[config.mk]
export PLATFORM = asap7
export DESIGN_NAME = vga_scanout
export DESIGN_NICKNAME = d
export VERILOG_FILES = /design/src/rtl/vga_scanout.sv
export SDC_FILE = /design/constraint.sdc
export NUM_CORES = 1
export LEC_CHECK = 0
export BUFFER_PORTS_ARGS = -buffer_cell BUFx3_ASAP7_75t_R
export CAP_MARGIN = 40
export CELL_PAD_IN_SITES_DETAIL_PLACEMENT = 1
export CELL_PAD_IN_SITES_GLOBAL_PLACEMENT = 1
export CORE_MARGIN = 1
export CORE_UTILIZATION = 37
export CORNER = BC
export DETAILED_ROUTE_END_ITERATION = 8
export PLACE_DENSITY_LB_ADDON = 0.1
export RECOVER_POWER = 100
export SLEW_MARGIN = 20
export SYNTH_ARGS = -nofsm -noshare
export SYNTH_HDL_FRONTEND = slang
export SYNTH_SLANG_ARGS = --single-unit
export TNS_END_PERCENT = 50
[constraint.sdc]
# times in ps, capacitances in fF
create_clock -name clock -period 195 [get_ports clock]
set_input_delay 9.75 -clock clock [delete_from_list [all_inputs] [get_ports clock]]
set_output_delay 9.75 -clock clock [all_outputs]
set_load 5 [all_outputs]
[src/rtl/vga_scanout.sv]
// 640x480@60 VGA scan-out: pixel-rate divider, h/v counters, framebuffer address
// presentation and a registered RGB/sync/blank output stage one pixel behind the address.
`timescale 1ns/1ps

module vga_scanout #(
    parameter int unsigned PIX_DIV  = 2,
    parameter int unsigned H_ACTIVE = 640,
    parameter int unsigned H_FP     = 16,
    parameter int unsigned H_SYNC   = 96,
    parameter int unsigned H_BP     = 48,
    parameter int unsigned V_ACTIVE = 480,
    parameter int unsigned V_FP     = 10,
    parameter int unsigned V_SYNC   = 2,
    parameter int unsigned V_BP     = 33
) (
    input  logic        clock,
    input  logic        reset,
    output logic [9:0]  h_addr,
    output logic [9:0]  v_addr,
    output logic        rd_en,
    input  logic [11:0] vga_data,
    output logic [3:0]  vga_r,
    output logic [3:0]  vga_g,
    output logic [3:0]  vga_b,
    output logic        vga_hs,
    output logic        vga_vs,
    output logic        vga_blank_n,
    output logic        frame_start,
    output logic        vblank
);

    localparam int unsigned CNT_W   = 10;
    localparam int unsigned DIV_W   = (PIX_DIV > 1) ? $clog2(PIX_DIV) : 1;
    localparam int unsigned H_TOTAL = H_ACTIVE + H_FP + H_SYNC + H_BP;
    localparam int unsigned V_TOTAL = V_ACTIVE + V_FP + V_SYNC + V_BP;
    localparam int unsigned HS_BEG  = H_ACTIVE + H_FP;
    localparam int unsigned HS_END  = H_ACTIVE + H_FP + H_SYNC;
    localparam int unsigned VS_BEG  = V_ACTIVE + V_FP;
    localparam int unsigned VS_END  = V_ACTIVE + V_FP + V_SYNC;

    logic [DIV_W-1:0] div_q, div_d;
    logic [CNT_W-1:0] h_cnt_q, h_cnt_d;
    logic [CNT_W-1:0] v_cnt_q, v_cnt_d;
    logic [11:0]      rgb_q, rgb_d;
    logic             hs_q, hs_d;
    logic             vs_q, vs_d;
    logic             blank_n_q, blank_n_d;
    logic             frame_start_q, frame_start_d;
    logic             vblank_q, vblank_d;

    logic pix_tick_c;
    logic h_wrap_c;
    logic v_wrap_c;
    logic active_c;
    logic hsync_c;
    logic vsync_c;

    // Region decode from the pre-increment counters
    always_comb begin
        pix_tick_c = (div_q == DIV_W'(PIX_DIV - 1));
        h_wrap_c   = (h_cnt_q == CNT_W'(H_TOTAL - 1));
        v_wrap_c   = (v_cnt_q == CNT_W'(V_TOTAL - 1));
        active_c   = (h_cnt_q < CNT_W'(H_ACTIVE)) && (v_cnt_q < CNT_W'(V_ACTIVE));
        hsync_c    = (h_cnt_q >= CNT_W'(HS_BEG)) && (h_cnt_q < CNT_W'(HS_END));
        vsync_c    = (v_cnt_q >= CNT_W'(VS_BEG)) && (v_cnt_q < CNT_W'(VS_END));
    end

    // Next state: everything except the divider moves only on pix_tick
    always_comb begin
        div_d         = div_q + DIV_W'(1);
        h_cnt_d       = h_cnt_q;
        v_cnt_d       = v_cnt_q;
        rgb_d         = rgb_q;
        hs_d          = hs_q;
        vs_d          = vs_q;
        blank_n_d     = blank_n_q;
        vblank_d      = vblank_q;
        frame_start_d = 1'b0;

        if (pix_tick_c) begin
            div_d   = '0;
            h_cnt_d = h_wrap_c ? '0 : h_cnt_q + CNT_W'(1);
            if (h_wrap_c) begin
                v_cnt_d = v_wrap_c ? '0 : v_cnt_q + CNT_W'(1);
            end
            hs_d          = ~hsync_c;
            vs_d          = ~vsync_c;
            blank_n_d     = active_c;
            // Blanking is enforced here so stray framebuffer data never reaches the pins
            rgb_d         = active_c ? vga_data : 12'h000;
            vblank_d      = (v_cnt_d >= CNT_W'(V_ACTIVE));
            frame_start_d = h_wrap_c && v_wrap_c;
        end
    end

    always_ff @(posedge clock) begin
        if (reset) begin
            div_q         <= '0;
            h_cnt_q       <= '0;
            v_cnt_q       <= '0;
            rgb_q         <= '0;
            hs_q          <= 1'b1;
            vs_q          <= 1'b1;
            blank_n_q     <= 1'b0;
            frame_start_q <= 1'b0;
            vblank_q      <= 1'b0;
        end else begin
            div_q         <= div_d;
            h_cnt_q       <= h_cnt_d;
            v_cnt_q       <= v_cnt_d;
            rgb_q         <= rgb_d;
            hs_q          <= hs_d;
            vs_q          <= vs_d;
            blank_n_q     <= blank_n_d;
            frame_start_q <= frame_start_d;
            vblank_q      <= vblank_d;
        end
    end

    assign h_addr      = h_cnt_q;
    assign v_addr      = v_cnt_q;
    assign rd_en       = active_c;
    assign vga_r       = rgb_q[11:8];
    assign vga_g       = rgb_q[7:4];
    assign vga_b       = rgb_q[3:0];
    assign vga_hs      = hs_q;
    assign vga_vs      = vs_q;
    assign vga_blank_n = blank_n_q;
    assign frame_start = frame_start_q;
    assign vblank      = vblank_q;

endmodule

* After elaboration in Yosys (flattened, before gate mapping) *
Cells that the tools add are included.

storage, ports and cells
  register bits after elaboration = 38
  bits of input ports = 14

cells by class
  add/subtract/negate cells = 3
  order comparisons = 7
  equal/unequal tests = 2
  multiplexer cells = 5
  bitwise logic cells = 3
  reduce and logical (&&, ||, !) cells = 6

operators with widths
  operator                 number
  $mux W10                 4
  $add A10 B1 Y10 const B  2
  $eq A10 B10 Y1 const B   2
  $ge A10 B9 Y1 const B    2
  $lt A10 B10 Y1 const B   2
  $lt A10 B9 Y1 const B    2
  $mux W12                 1
  $ge A10 B10 Y1 const B   1
  $logic_and A1 B1 Y1      4
  $reduce_or A2 Y1         2
  $not A1 Y1               3
  $add A1 B1 Y1 const B    1

* Longest topological paths before layout *
Gate-level depths: netlist of the first run.

  depth in word-level cells = 5
  mapped depth = 6

* Least setup slack after synthesis of the first run *
Ideal clock, no wire load.

  path type = register -> register
  start point = register h_cnt_q[0] (netlist: h_addr[0])
  end point = register v_cnt_q[8] (netlist: v_addr[8])
  arrival time = 199.2 ps
  slack = -12.1 ps
  stages on the path, launching flop included = 7
  path buffers = 1
  cell sequence = DFFHQNx1 -> OR4x1 -> OR5x1 -> BUFx6f -> OR5x1 -> XNOR2x1 -> AO22x2

between the ends
  longest elaborated chain between the ends = 3

RTL lines
  what                    RTL line  text
  from (decl)             42        logic [CNT_W-1:0] h_cnt_q, h_cnt_d;
  from (signal assigned)  109       h_cnt_q <= h_cnt_d;
  $eq A10 B10 Y1          61        h_wrap_c = (h_cnt_q == CNT_W'(H_TOTAL - 1));
  $mux W10                83        if (h_wrap_c) begin
  $mux W10                80        if (pix_tick_c) begin
  to (signal assigned)    110       v_cnt_q <= v_cnt_d;
  to (decl)               43        logic [CNT_W-1:0] v_cnt_q, v_cnt_d;

Every way passes these cells. The select of a mux whose other input is x is not followed.
A chain may end at the register's enable or synchronous reset.

* Worst setup path in the final report of the first run *
  start point = register h_cnt_q[0] (netlist: h_addr[0])
  end point = register v_cnt_q[1] (netlist: v_addr[1])

Same word-level chain as after synthesis.

==> impl_metrics.env, run 1 <==
export IMPL_crit_start="h_addr[0]"
export IMPL_hold_path_class="input port to flop"
export IMPL_layout_setup_ws_ps=-1.559
export IMPL_grt_max_degree=20
export IMPL_worst_path_max_delay_cell="DFFHQNx2"
export IMPL_wl_m4_um=34
export IMPL_die_h_um=10.20
export IMPL_clk_latency_ps=40
export IMPL_routed_wirelength_um=582
export IMPL_dieArea_um2=104.0
export IMPL_ioPinCount=52
export IMPL_post_dp_hpwl_um=414.1
export IMPL_synth_cell_type_count=33
export IMPL_clock_path_buffers=2
export IMPL_worst_path_dominant_cell_family="simple AND/OR/NAND/NOR gates"
export IMPL_final_cell_mix="BUFx3 (55), BUFx2 (49), INVx1 (41), DFFHQNx1 (36), AO32x1 (12)"
export IMPL_slew_viol_final=0
export IMPL_drive_gt1_share_pct=47.92
export IMPL_worstSetupPathType="flop to flop"
export IMPL_finalHoldViolCount=0
export IMPL_mostFrequentLayoutCell="BUFx3"
export IMPL_r2r_start="h_addr[0]"
export IMPL_skew_ps=3.928
export IMPL_cts_max_level=2
export IMPL_crit_buf_inv=1
export IMPL_wl_m2_um=238
export IMPL_rows=30
export IMPL_post_route_period_util_pct=100.8
export IMPL_cp_end_kind="flop"
export IMPL_grt_ovfl_total=0
export IMPL_antennaDiodeCount=0
export IMPL_syn_instance_count=191
export IMPL_seqPwrFrac_pct=52.3
export IMPL_wl_m3_um=277
export IMPL_syn2layout_area_growth_pct=40.04
export IMPL_num_vias=2078
export IMPL_cts_buffers=5
export IMPL_post_synth_cell_area_avg_um2=0.1302
export IMPL_ys_seq_area_share_pct=44.55
export IMPL_avgRoutedWirePerCell_um=1.672
export IMPL_max_clock_freq_ghz=5.088
export IMPL_tns_ps=-1.559
export IMPL_start_util_pct=37.66
export IMPL_p_comb_share_pct=12.8
export IMPL_path_max_fanout=6
export IMPL_setup_viol=1
export IMPL_clkSinkCount=38
export IMPL_p_sw_share_pct=24.07
export IMPL_p_per_area_nw_per_um2=16770
export IMPL_max_stage_delay_ps=47
export IMPL_irDropWorstVdd_mv=3.763
export IMPL_clkSlewWorstSetupHoldPaths_ps=26
export IMPL_die_x_um=10.20
export IMPL_first_global_vias=2050
export IMPL_post_route_drc_count=0
export IMPL_top_layer="M5"
export IMPL_gp_congestion=0.4874
export IMPL_synth_warnings=1
export IMPL_status="finished with violations"
export IMPL_violations="setup timing"
export IMPL_critical_path_cell_chain="BUFx6f, OR5x1, OR2x2, OR3x1, XNOR2x2, AND2x2"
export IMPL_instances_no_fill=348
export IMPL_p_int_mw=0.4435
export IMPL_fin_crit_ps=196.6
export IMPL_antenna_left=0
export IMPL_worst_pin_slew_ps=40.85
export IMPL_p_leak_nw=24.13
export IMPL_maxCapViolCount=0
export IMPL_startpoint_type="flop"
export IMPL_portBuffers=51
export IMPL_syn_area_um2=24.87
export IMPL_crit_required_ps=227
export IMPL_filler_cell_count=511
export IMPL_synthesis_nets=205
export IMPL_p_clk_share_pct=34.9
export IMPL_drt_iter0_drc=42
export IMPL_core_area_um2=66.05
export IMPL_cts_root_buf="BUFx2"
export IMPL_dp_cells=314
export IMPL_routed_via_density=5.971
export IMPL_critPathArrivalTime_ps=229
export IMPL_power_switching_mw=0.1406
export IMPL_design_area_um2=34.83
export IMPL_dr_pass1_iters=2
export IMPL_maxSlewHeadroom_pct=87.23
export IMPL_dpl_instance_area_um2=32.19
export IMPL_worstHoldStart="reset"
export IMPL_grt_pass1_wl_um=929
export IMPL_grt_total_usage_pct=7.136
export IMPL_rsz0062_at_grt="true"
export IMPL_nets=302
export IMPL_ys_seq_elements=38
export IMPL_tritoncts="built"
==> registers in the layout (all words and copies together), names as in the netlist <==
name and count:
div_q 1, h_addr 10, v_addr 10, rgb_q 12, vga_hs 1, vblank 1
vga_blank_n 1, vga_vs 1, frame_start 1
==> worst min-delay path, stage by stage <==
cell   delay (ps)
BUFx2          10
BUFx3          15
OR3x1          12
INVx1           5
==> cells in the mapped netlist (all sizes together) <==
| master | instances | area (µm²) |
|---|---|---|
| INV | 41 | 1.808 |
| DFFHQN | 38 | 11.08 |
| AO32 | 12 | 1.400 |
| OR3 | 11 | 1.021 |
| BUF | 10 | 0.8311 |
| OR4 | 9 | 0.9185 |
| AND2 | 8 | 0.7582 |
| AND3 | 8 | 0.6998 |
| XNOR2 | 8 | 1.312 |
| NAND2 | 7 | 0.6124 |
| OR5 | 7 | 0.8165 |
| OAI21 | 5 | 0.5832 |
| OR2 | 5 | 0.4666 |
| AND4 | 3 | 0.3062 |
| AOI21 | 3 | 0.3499 |
| NOR2 | 3 | 0.2624 |
| OA21 | 3 | 0.3062 |
| AO21 | 2 | 0.1750 |
| AO22 | 2 | 0.2770 |
| AOI211 | 2 | 0.3499 |
| AND5 | 1 | 0.1166 |
| AO221 | 1 | 0.1458 |
| OA211 | 1 | 0.1166 |
| XOR2 | 1 | 0.1604 |
==> layout make-up <==
class / instances / area, µm² / area share, %
clock buffers: 7 / 0.8311 / 2.386
inverters: 41 / 1.793 / 5.149
multi-input cells: 102 / 11.18 / 32.11
flip-flops and latches: 38 / 11.11 / 31.90
well taps: 60 / 1.750 / 5.023
repair buffers: 100 / 8.165 / 23.44
==> logic make-up after synthesis <==
kind of cell,share of synthesized area [%]
AO/OA/AOI/OAI,14.89
XOR/XNOR,5.920
buffers and inverters,10.61
flip-flops,44.55
AND/OR/NAND/NOR,24.03
==> path summary, 6_finish.rpt <==
| kind | cells after the start | to | slack, ps |
|---|---|---|---|
| setup reg to reg | 6 | v_addr[1] | -2 |
| hold reg to reg | 1 | vga_hs | 37 |
| setup / recovery | 6 | v_addr[1] | -2 |
| hold / removal | 4 | frame_start | 0.8 |
==> through the flow <==
stage	utilization [%]	hold WS [ps]	worst slack, ps	total power [mW]
6_report	52.74	0.8332	-1.559	0.5841
3_3_place_gp	48.74	24.54	-5.595	0.3808
4_1_cts	52.91	0.6993	-1.140	0.5862
2_1_floorplan	-	14.95	-11.05	0.3562
3_5_place_dp	48.74	25.13	-7.174	0.3809
5_1_grt	52.74	2.203	-5.662	0.5971
==> power by group through the flow <==
stage          sequential [mW]  clock [mW]  combinational, mW
2_1_floorplan            0.319           0             0.0376
3_3_place_gp             0.317           0             0.0638
3_5_place_dp             0.317           0             0.0639
4_1_cts                  0.305       0.205             0.0755
5_1_grt                  0.306       0.213             0.0779
6_report                 0.306       0.204             0.0748
==> per-layer routing <==
| metal | vias to the layer above | global-route usage, % |
|---|---|---|
| M7 | - | 0 |
| M6 | 0 | 0 |
| M5 | 0 | 2.771 |
| M4 | 31 | 2.339 |
| M3 | 83 | 14.71 |
| M2 | 1123 | 14.87 |
| M1 | 841 | - |
==> what timing repair did <==
item | in CTS | in global routing
hold endpoints to repair | 15 | 0
setup buffers | 0 | 1
pin swaps | 6 | 7
setup endpoints to repair | 6 | 9
gates resized for setup | 2 | 3
hold buffers | 26 | 0
Note: power is estimated with default switching activity, not from simulation.
==> inputs of run 2 (changes only) <==
PLACE_DENSITY = 0.76   (was not set)
PLACE_DENSITY_LB_ADDON = not set   (was 0.1)
SLEW_MARGIN = not set   (was 20)
==> run 2 against run 1 <==
Effect of this change:
- the flow still finishes with violations (setup timing)
- routed wire length rose by 2.6%
- clock power rose by 24%
- final cell count rose by 1.1%
- clock-buffer cell count rose by 1
- critical endpoint unchanged
- clock skew barely moved
==> impl_metrics.env, run 2 (synthesis results as in run 1) <==
export IMPL_status="finished with violations"
export IMPL_violations="setup timing"
export IMPL_final_util_pct=53.58
export IMPL_final_cell_mix="BUFx3 (57), BUFx2 (51), INVx1 (41), DFFHQNx1 (36), AO32x1 (12)"
export IMPL_r2r_cells=6
export IMPL_r2r_start="h_addr[0]"
export IMPL_dp_cells=312
export IMPL_antennaDiodeCount=0
export IMPL_skew_ps=3.881
export IMPL_drt_iter0_drc=79
export IMPL_grt_pass1_wl_um=949
export IMPL_busiest_layer="M2"
export IMPL_rows=30
export IMPL_startpoint_type="flop"
export IMPL_rsz0062_at_grt="true"
export IMPL_cts_root_buf="BUFx2"
export IMPL_gp_congestion=0.5015
export IMPL_power_total_mw=0.6315
export IMPL_groute_layer_m4_usage_pct=2.621
export IMPL_layout_setup_ws_ps=-0.7431
export IMPL_cp_end_kind="flop"
export IMPL_cp_num_cells=6
export IMPL_p_leak_nw=24.85
export IMPL_crit_required_ps=228
export IMPL_ioPinCount=52
export IMPL_hold_end="rgb_q[10]"
export IMPL_start_util_pct=37.66
export IMPL_p_per_area_nw_per_um2=17840
export IMPL_worst_path_dominant_cell_family="simple AND/OR/NAND/NOR gates"
export IMPL_worstHoldStart="vga_data[10]"
export IMPL_hold_path_class="input port to flop"
export IMPL_finalHoldViolCount=0
export IMPL_instances_no_fill=352
export IMPL_routed_wirelength_um=597
export IMPL_fin_crit_ps=195.7
export IMPL_clkSinkCount=38
export IMPL_max_stage_delay_ps=45
export IMPL_use_m3_pct=14.83
export IMPL_avgRoutedWirePerCell_um=1.696
export IMPL_timing_rr_end="v_addr[1]"
export IMPL_hold_depth=4
export IMPL_drive_gt1_share_pct=48.97
export IMPL_num_vias=2069
export IMPL_slew_viol_final=0
export IMPL_cts_max_level=2
export IMPL_worst_pin_slew_ps=67.40
export IMPL_largest_register_ffs=12
export IMPL_grt_total_usage_pct=7.308
export IMPL_critPathArrivalTime_ps=228
export IMPL_cts_buffers=5
export IMPL_die_x_um=10.20
export IMPL_worstSetupPathType="flop to flop"
export IMPL_largest_register="rgb_q"
export IMPL_path_max_fanout=7
export IMPL_setup_viol=1
export IMPL_clk_latency_ps=40
export IMPL_critical_path_cell_chain="BUFx3, OR5x1, OR2x2, OR3x1, XNOR2x2, AND2x2"
export IMPL_post_dp_hpwl_um=416.7
export IMPL_irDropWorstVdd_mv=4.319
export IMPL_maxSlewHeadroom_pct=78.94
export IMPL_filler_cell_count=513
export IMPL_dieArea_um2=104.0
export IMPL_crit_buf_inv=1
export IMPL_mostFrequentLayoutCell="BUFx3"
export IMPL_antenna_left=0
export IMPL_worst_path_max_delay_cell="DFFHQNx2"
export IMPL_reg2reg_slack_ps=-0.7
export IMPL_post_route_period_util_pct=100.4
export IMPL_grt_util_m2_pct=15.62
export IMPL_core_area_um2=66.05
export IMPL_nets=305
export IMPL_first_global_vias=2032
export IMPL_clock_path_buffers=2
export IMPL_clkSlewWorstSetupHoldPaths_ps=28
export IMPL_grt_max_degree=20
export IMPL_dr_pass1_iters=4
export IMPL_die_h_um=10.20
export IMPL_routed_via_density=5.878
export IMPL_max_clock_freq_ghz=5.109
export IMPL_grt_ovfl_total=0
export IMPL_post_route_drc_count=0
export IMPL_tritoncts="built"
export IMPL_syn2layout_area_growth_pct=42.27
export IMPL_portBuffers=51
export IMPL_maxCapViolCount=0
[run 2: worst min-delay path: stages]
cell,delay (ps)
BUFx2,10
BUFx3,11
BUFx2,12
AO32x1,15
[run 2: through the flow]
step | setup WS, ps | setup TNS, ps | instance area (µm²) | hold slack [ps]
4_1_cts | -1.508 | -3.645 | 35.34 | 4.525
3_3_place_gp | -8.036 | -23.82 | 32.02 | 24.76
3_5_place_dp | -9.199 | -28.81 | 32.02 | 24.89
2_1_floorplan | -11.05 | -45.96 | 24.89 | 14.95
6_report | -0.7431 | -0.7431 | 35.39 | 4.847
5_1_grt | -6.588 | -26.10 | 35.39 | 3.953
[run 2: repair_timing]
action                                  4_1_cts  5_1_grt
hold buffers                                 27        0
resized for setup                             2        2
endpoints found under the setup margin        6       10
endpoints found under the hold margin        15        0
setup buffers                                 2        3
pin swaps                                     5        4
[run 2: layout make-up]
| cell class | count | area [µm²] | share of cell area, % |
|---|---|---|---|
| Clock buffer | 8 | 1.152 | 3.255 |
| Timing Repair Buffer | 103 | 8.340 | 23.57 |
| Tap cell | 60 | 1.750 | 4.944 |
| Inverter | 41 | 1.793 | 5.068 |
| Sequential cell | 38 | 11.11 | 31.40 |
| Multi-Input combinational cell | 102 | 11.24 | 31.77 |
[run 2: how the worst max path moves through the flow]
stage                     startpoint        end  slack, ps
after floorplan            h_addr[0]  v_addr[8]        -11
after global placement     h_addr[0]  v_addr[8]         -8
after detailed placement   h_addr[0]  v_addr[8]         -9
after CTS                  h_addr[0]  v_addr[8]         -2
after global routing       h_addr[0]  v_addr[1]         -7
final                      h_addr[0]  v_addr[1]       -0.7
[run 2: power breakdown]
part	switching (mW)	internal (mW)	total [mW]	leakage (nW)
sequential	0.00298	0.303	0.306	6.23
combinational	0.0378	0.0349	0.0728	17.6
clock	0.103	0.150	0.253	0.989
[run 2: routing by layer]
layer  share of wire, %  wire length [µm]  up-vias
M1                    -                 -      847
M2                   40               237     1104
M5                  3.5                21        0
M6                    0                 0        0
M4                  8.9                53       23
M7                    0                 0        -
M3                   48               284       95
==> inputs of run 3 (changes only) <==
--- a/config.mk
+++ b/config.mk
@@ -11,2 +11,3 @@
 export CELL_PAD_IN_SITES_GLOBAL_PLACEMENT = 1
+export CORE_ASPECT_RATIO = 1.4
 export CORE_MARGIN = 1
==> constraint.sdc (replaced) <==
# times in ps, capacitances in fF
create_clock -name clock -period 195 [get_ports clock]
set_input_delay 39 -clock clock [delete_from_list [all_inputs] [get_ports clock]]
set_output_delay 39 -clock clock [all_outputs]
set_load 5 [all_outputs]
==> run 3 against run 2 <==
Effect of this change:
- critical path depth unchanged
- clock-buffer cell count decreased by 1
- sequential cell count unchanged
- final cell count fell by 3.4%
- sequential power hardly changed
- die area increased by 0.44%
- first-iteration DRC count shrank 65%
- the flow now finishes without violations
- critical endpoint is now v_addr[7]
- utilization fell by 1.2 points
- maximum frequency is 1.1% higher
- sequential share of layout area grew 1.3 points
- non-clock buffer count fell by 22
==> impl_metrics.env, run 3 (synthesis results as in run 1) <==
export IMPL_skew_ps=3.460
export IMPL_irDropWorstVdd_mv=4.651
export IMPL_dp_cells=325
export IMPL_clkSinkCount=38
export IMPL_antenna_left=0
export IMPL_tns_ps=0
export IMPL_mostFrequentLayoutCell="BUFx3"
export IMPL_slew_viol_final=0
export IMPL_post_route_drc_count=0
export IMPL_routed_wirelength_um=543
export IMPL_power_switching_mw=0.1418
export IMPL_cp_end_kind="flop"
export IMPL_syn2layout_area_growth_pct=36.40
export IMPL_clk_latency_ps=39
export IMPL_cts_buffers=5
export IMPL_clkSlewWorstSetupHoldPaths_ps=27
export IMPL_p_sw_share_pct=24.45
export IMPL_clock_path_buffers=2
export IMPL_start_util_pct=38.38
export IMPL_max_clock_freq_ghz=5.165
export IMPL_seqPwrFrac_pct=52.7
export IMPL_portBuffers=51
export IMPL_p_int_mw=0.4382
export IMPL_maxSlewHeadroom_pct=90.26
export IMPL_worstSetupPathType="flop to flop"
export IMPL_filler_cell_count=496
export IMPL_grt_pass1_wl_um=881
export IMPL_p_leak_nw=24.21
export IMPL_fin_hold_ws_ps=10.02
export IMPL_tritoncts="built"
export IMPL_hold_path_class="input port to flop"
export IMPL_num_vias=1946
export IMPL_hold_buffers=0
export IMPL_status="finished, final reports clean"
export IMPL_drive_gt1_share_pct=43.70
export IMPL_fin_crit_ps=193.6
export IMPL_ioPinCount=52
export IMPL_grt_ovfl_total=0
export IMPL_worst_pin_slew_ps=31.17
export IMPL_die_h_um=11.70
export IMPL_largest_register_ffs=12
export IMPL_instances_no_fill=340
export IMPL_r2r_cells=6
export IMPL_power_total_mw=0.5800
export IMPL_hold_end="h_addr[8]"
export IMPL_grt_max_degree=20
export IMPL_nets=283
export IMPL_dr_pass1_iters=3
export IMPL_path_max_fanout=8
export IMPL_maxCapViolCount=0
export IMPL_rsz0062_at_grt="true"
export IMPL_antennaDiodeCount=0
export IMPL_core_area_um2=64.81
export IMPL_critPathArrivalTime_ps=225
export IMPL_crit_required_ps=227
export IMPL_dieArea_um2=104.5
export IMPL_cts_root_buf="BUFx2"
export IMPL_p_per_area_nw_per_um2=17100
export IMPL_largest_register="rgb_q"
export IMPL_p_comb_share_pct=10.9
export IMPL_post_dp_hpwl_um=422.3
export IMPL_final_cell_mix="BUFx3 (60), INVx1 (40), DFFHQNx1 (37), BUFx2 (24), AO32x1 (12)"
export IMPL_cts_max_level=2
export IMPL_reg2reg_slack_ps=1
export IMPL_routed_via_density=5.724
export IMPL_setup_viol=0
export IMPL_avgRoutedWirePerCell_um=1.597
export IMPL_finalHoldViolCount=0
export IMPL_worstHoldStart="reset"
export IMPL_rows=35
export IMPL_hold_depth=2
export IMPL_gp_congestion=0.5114
export IMPL_drt_iter0_drc=28
export IMPL_post_route_period_util_pct=99.28
export IMPL_p_clk_share_pct=36.4
export IMPL_r2r_start="h_addr[0]"
export IMPL_timing_rr_end="v_addr[7]"
export IMPL_startpoint_type="flop"
export IMPL_grt_total_usage_pct=6.607
export IMPL_die_x_um=8.929
export IMPL_first_global_vias=1937
[run 3: cell types whose count changed in the layout (fill, tap and decap cells not counted), sizes merged]
| cell | delta |
|---|---|
| BUF | -23 |
| INV | +1 |
[run 3: metal layers]
metal	global-route usage, %	routed length (µm)	up-vias
M1	-	-	803
M2	13.44	206	1026
M3	13.85	272	90
M4	1.846	38	27
M5	3.078	25	0
M6	0	0	0
M7	0	0	-
[run 3: timing repair]
item | in CTS | in global routing
cloned | 0 | 0
endpoints found under the setup margin | 3 | 9
endpoints found under the hold margin | 0 | 0
gates resized for setup | 0 | 2
pin swaps | 3 | 10
setup buffers | 1 | 6
[run 3: worst max path at each step]
stage                    from        end  depth (start not counted)
global route        h_addr[0]  v_addr[7]                          6
CTS                 h_addr[7]      rd_en                          4
global placement    h_addr[0]  v_addr[8]                          6
detailed placement  h_addr[0]  v_addr[8]                          6
floorplan           h_addr[0]  v_addr[8]                          6
finish              h_addr[0]  v_addr[7]                          6
[run 3: cell type report]
cell class / instances / area, µm² / area share, %
multi-input cells: 102 / 11.15 / 32.87
flip-flops and latches: 38 / 11.10 / 32.70
repair buffers: 81 / 6.926 / 20.41
well taps: 70 / 2.041 / 6.016
inverters: 41 / 1.808 / 5.329
clock buffers: 7 / 0.8311 / 2.450
clock inverters: 1 / 0.07290 / 0.2149
[run 3: critical path, cell delays in order (launching register included)]
cell	delay (ps)
DFFHQNx2	48
OR4x1	28
OR5x1	34
BUFx6f	17
OR5x1	33
XNOR2x1	10
AND2x2	16
[run 3: per-stage QoR]
stage          area, µm²  utilization, %  setup slack, ps
6_report           33.93           52.35            1.400
5_1_grt            33.93           52.35           -4.436
4_1_cts            33.62           51.88          -0.2824
3_5_place_dp       32.63           50.35           -4.044
3_3_place_gp       32.63           50.35           -2.821
2_1_floorplan      24.89               -           -11.05
[run 3: power groups by stage]
stage	Sequential, mW	Combinational (mW)	Clock, mW
2_1_floorplan	0.319	0.0376	0
3_3_place_gp	0.317	0.0635	0
3_5_place_dp	0.317	0.0639	0
4_1_cts	0.306	0.0640	0.215
5_1_grt	0.306	0.0659	0.222
6_report	0.306	0.0631	0.211
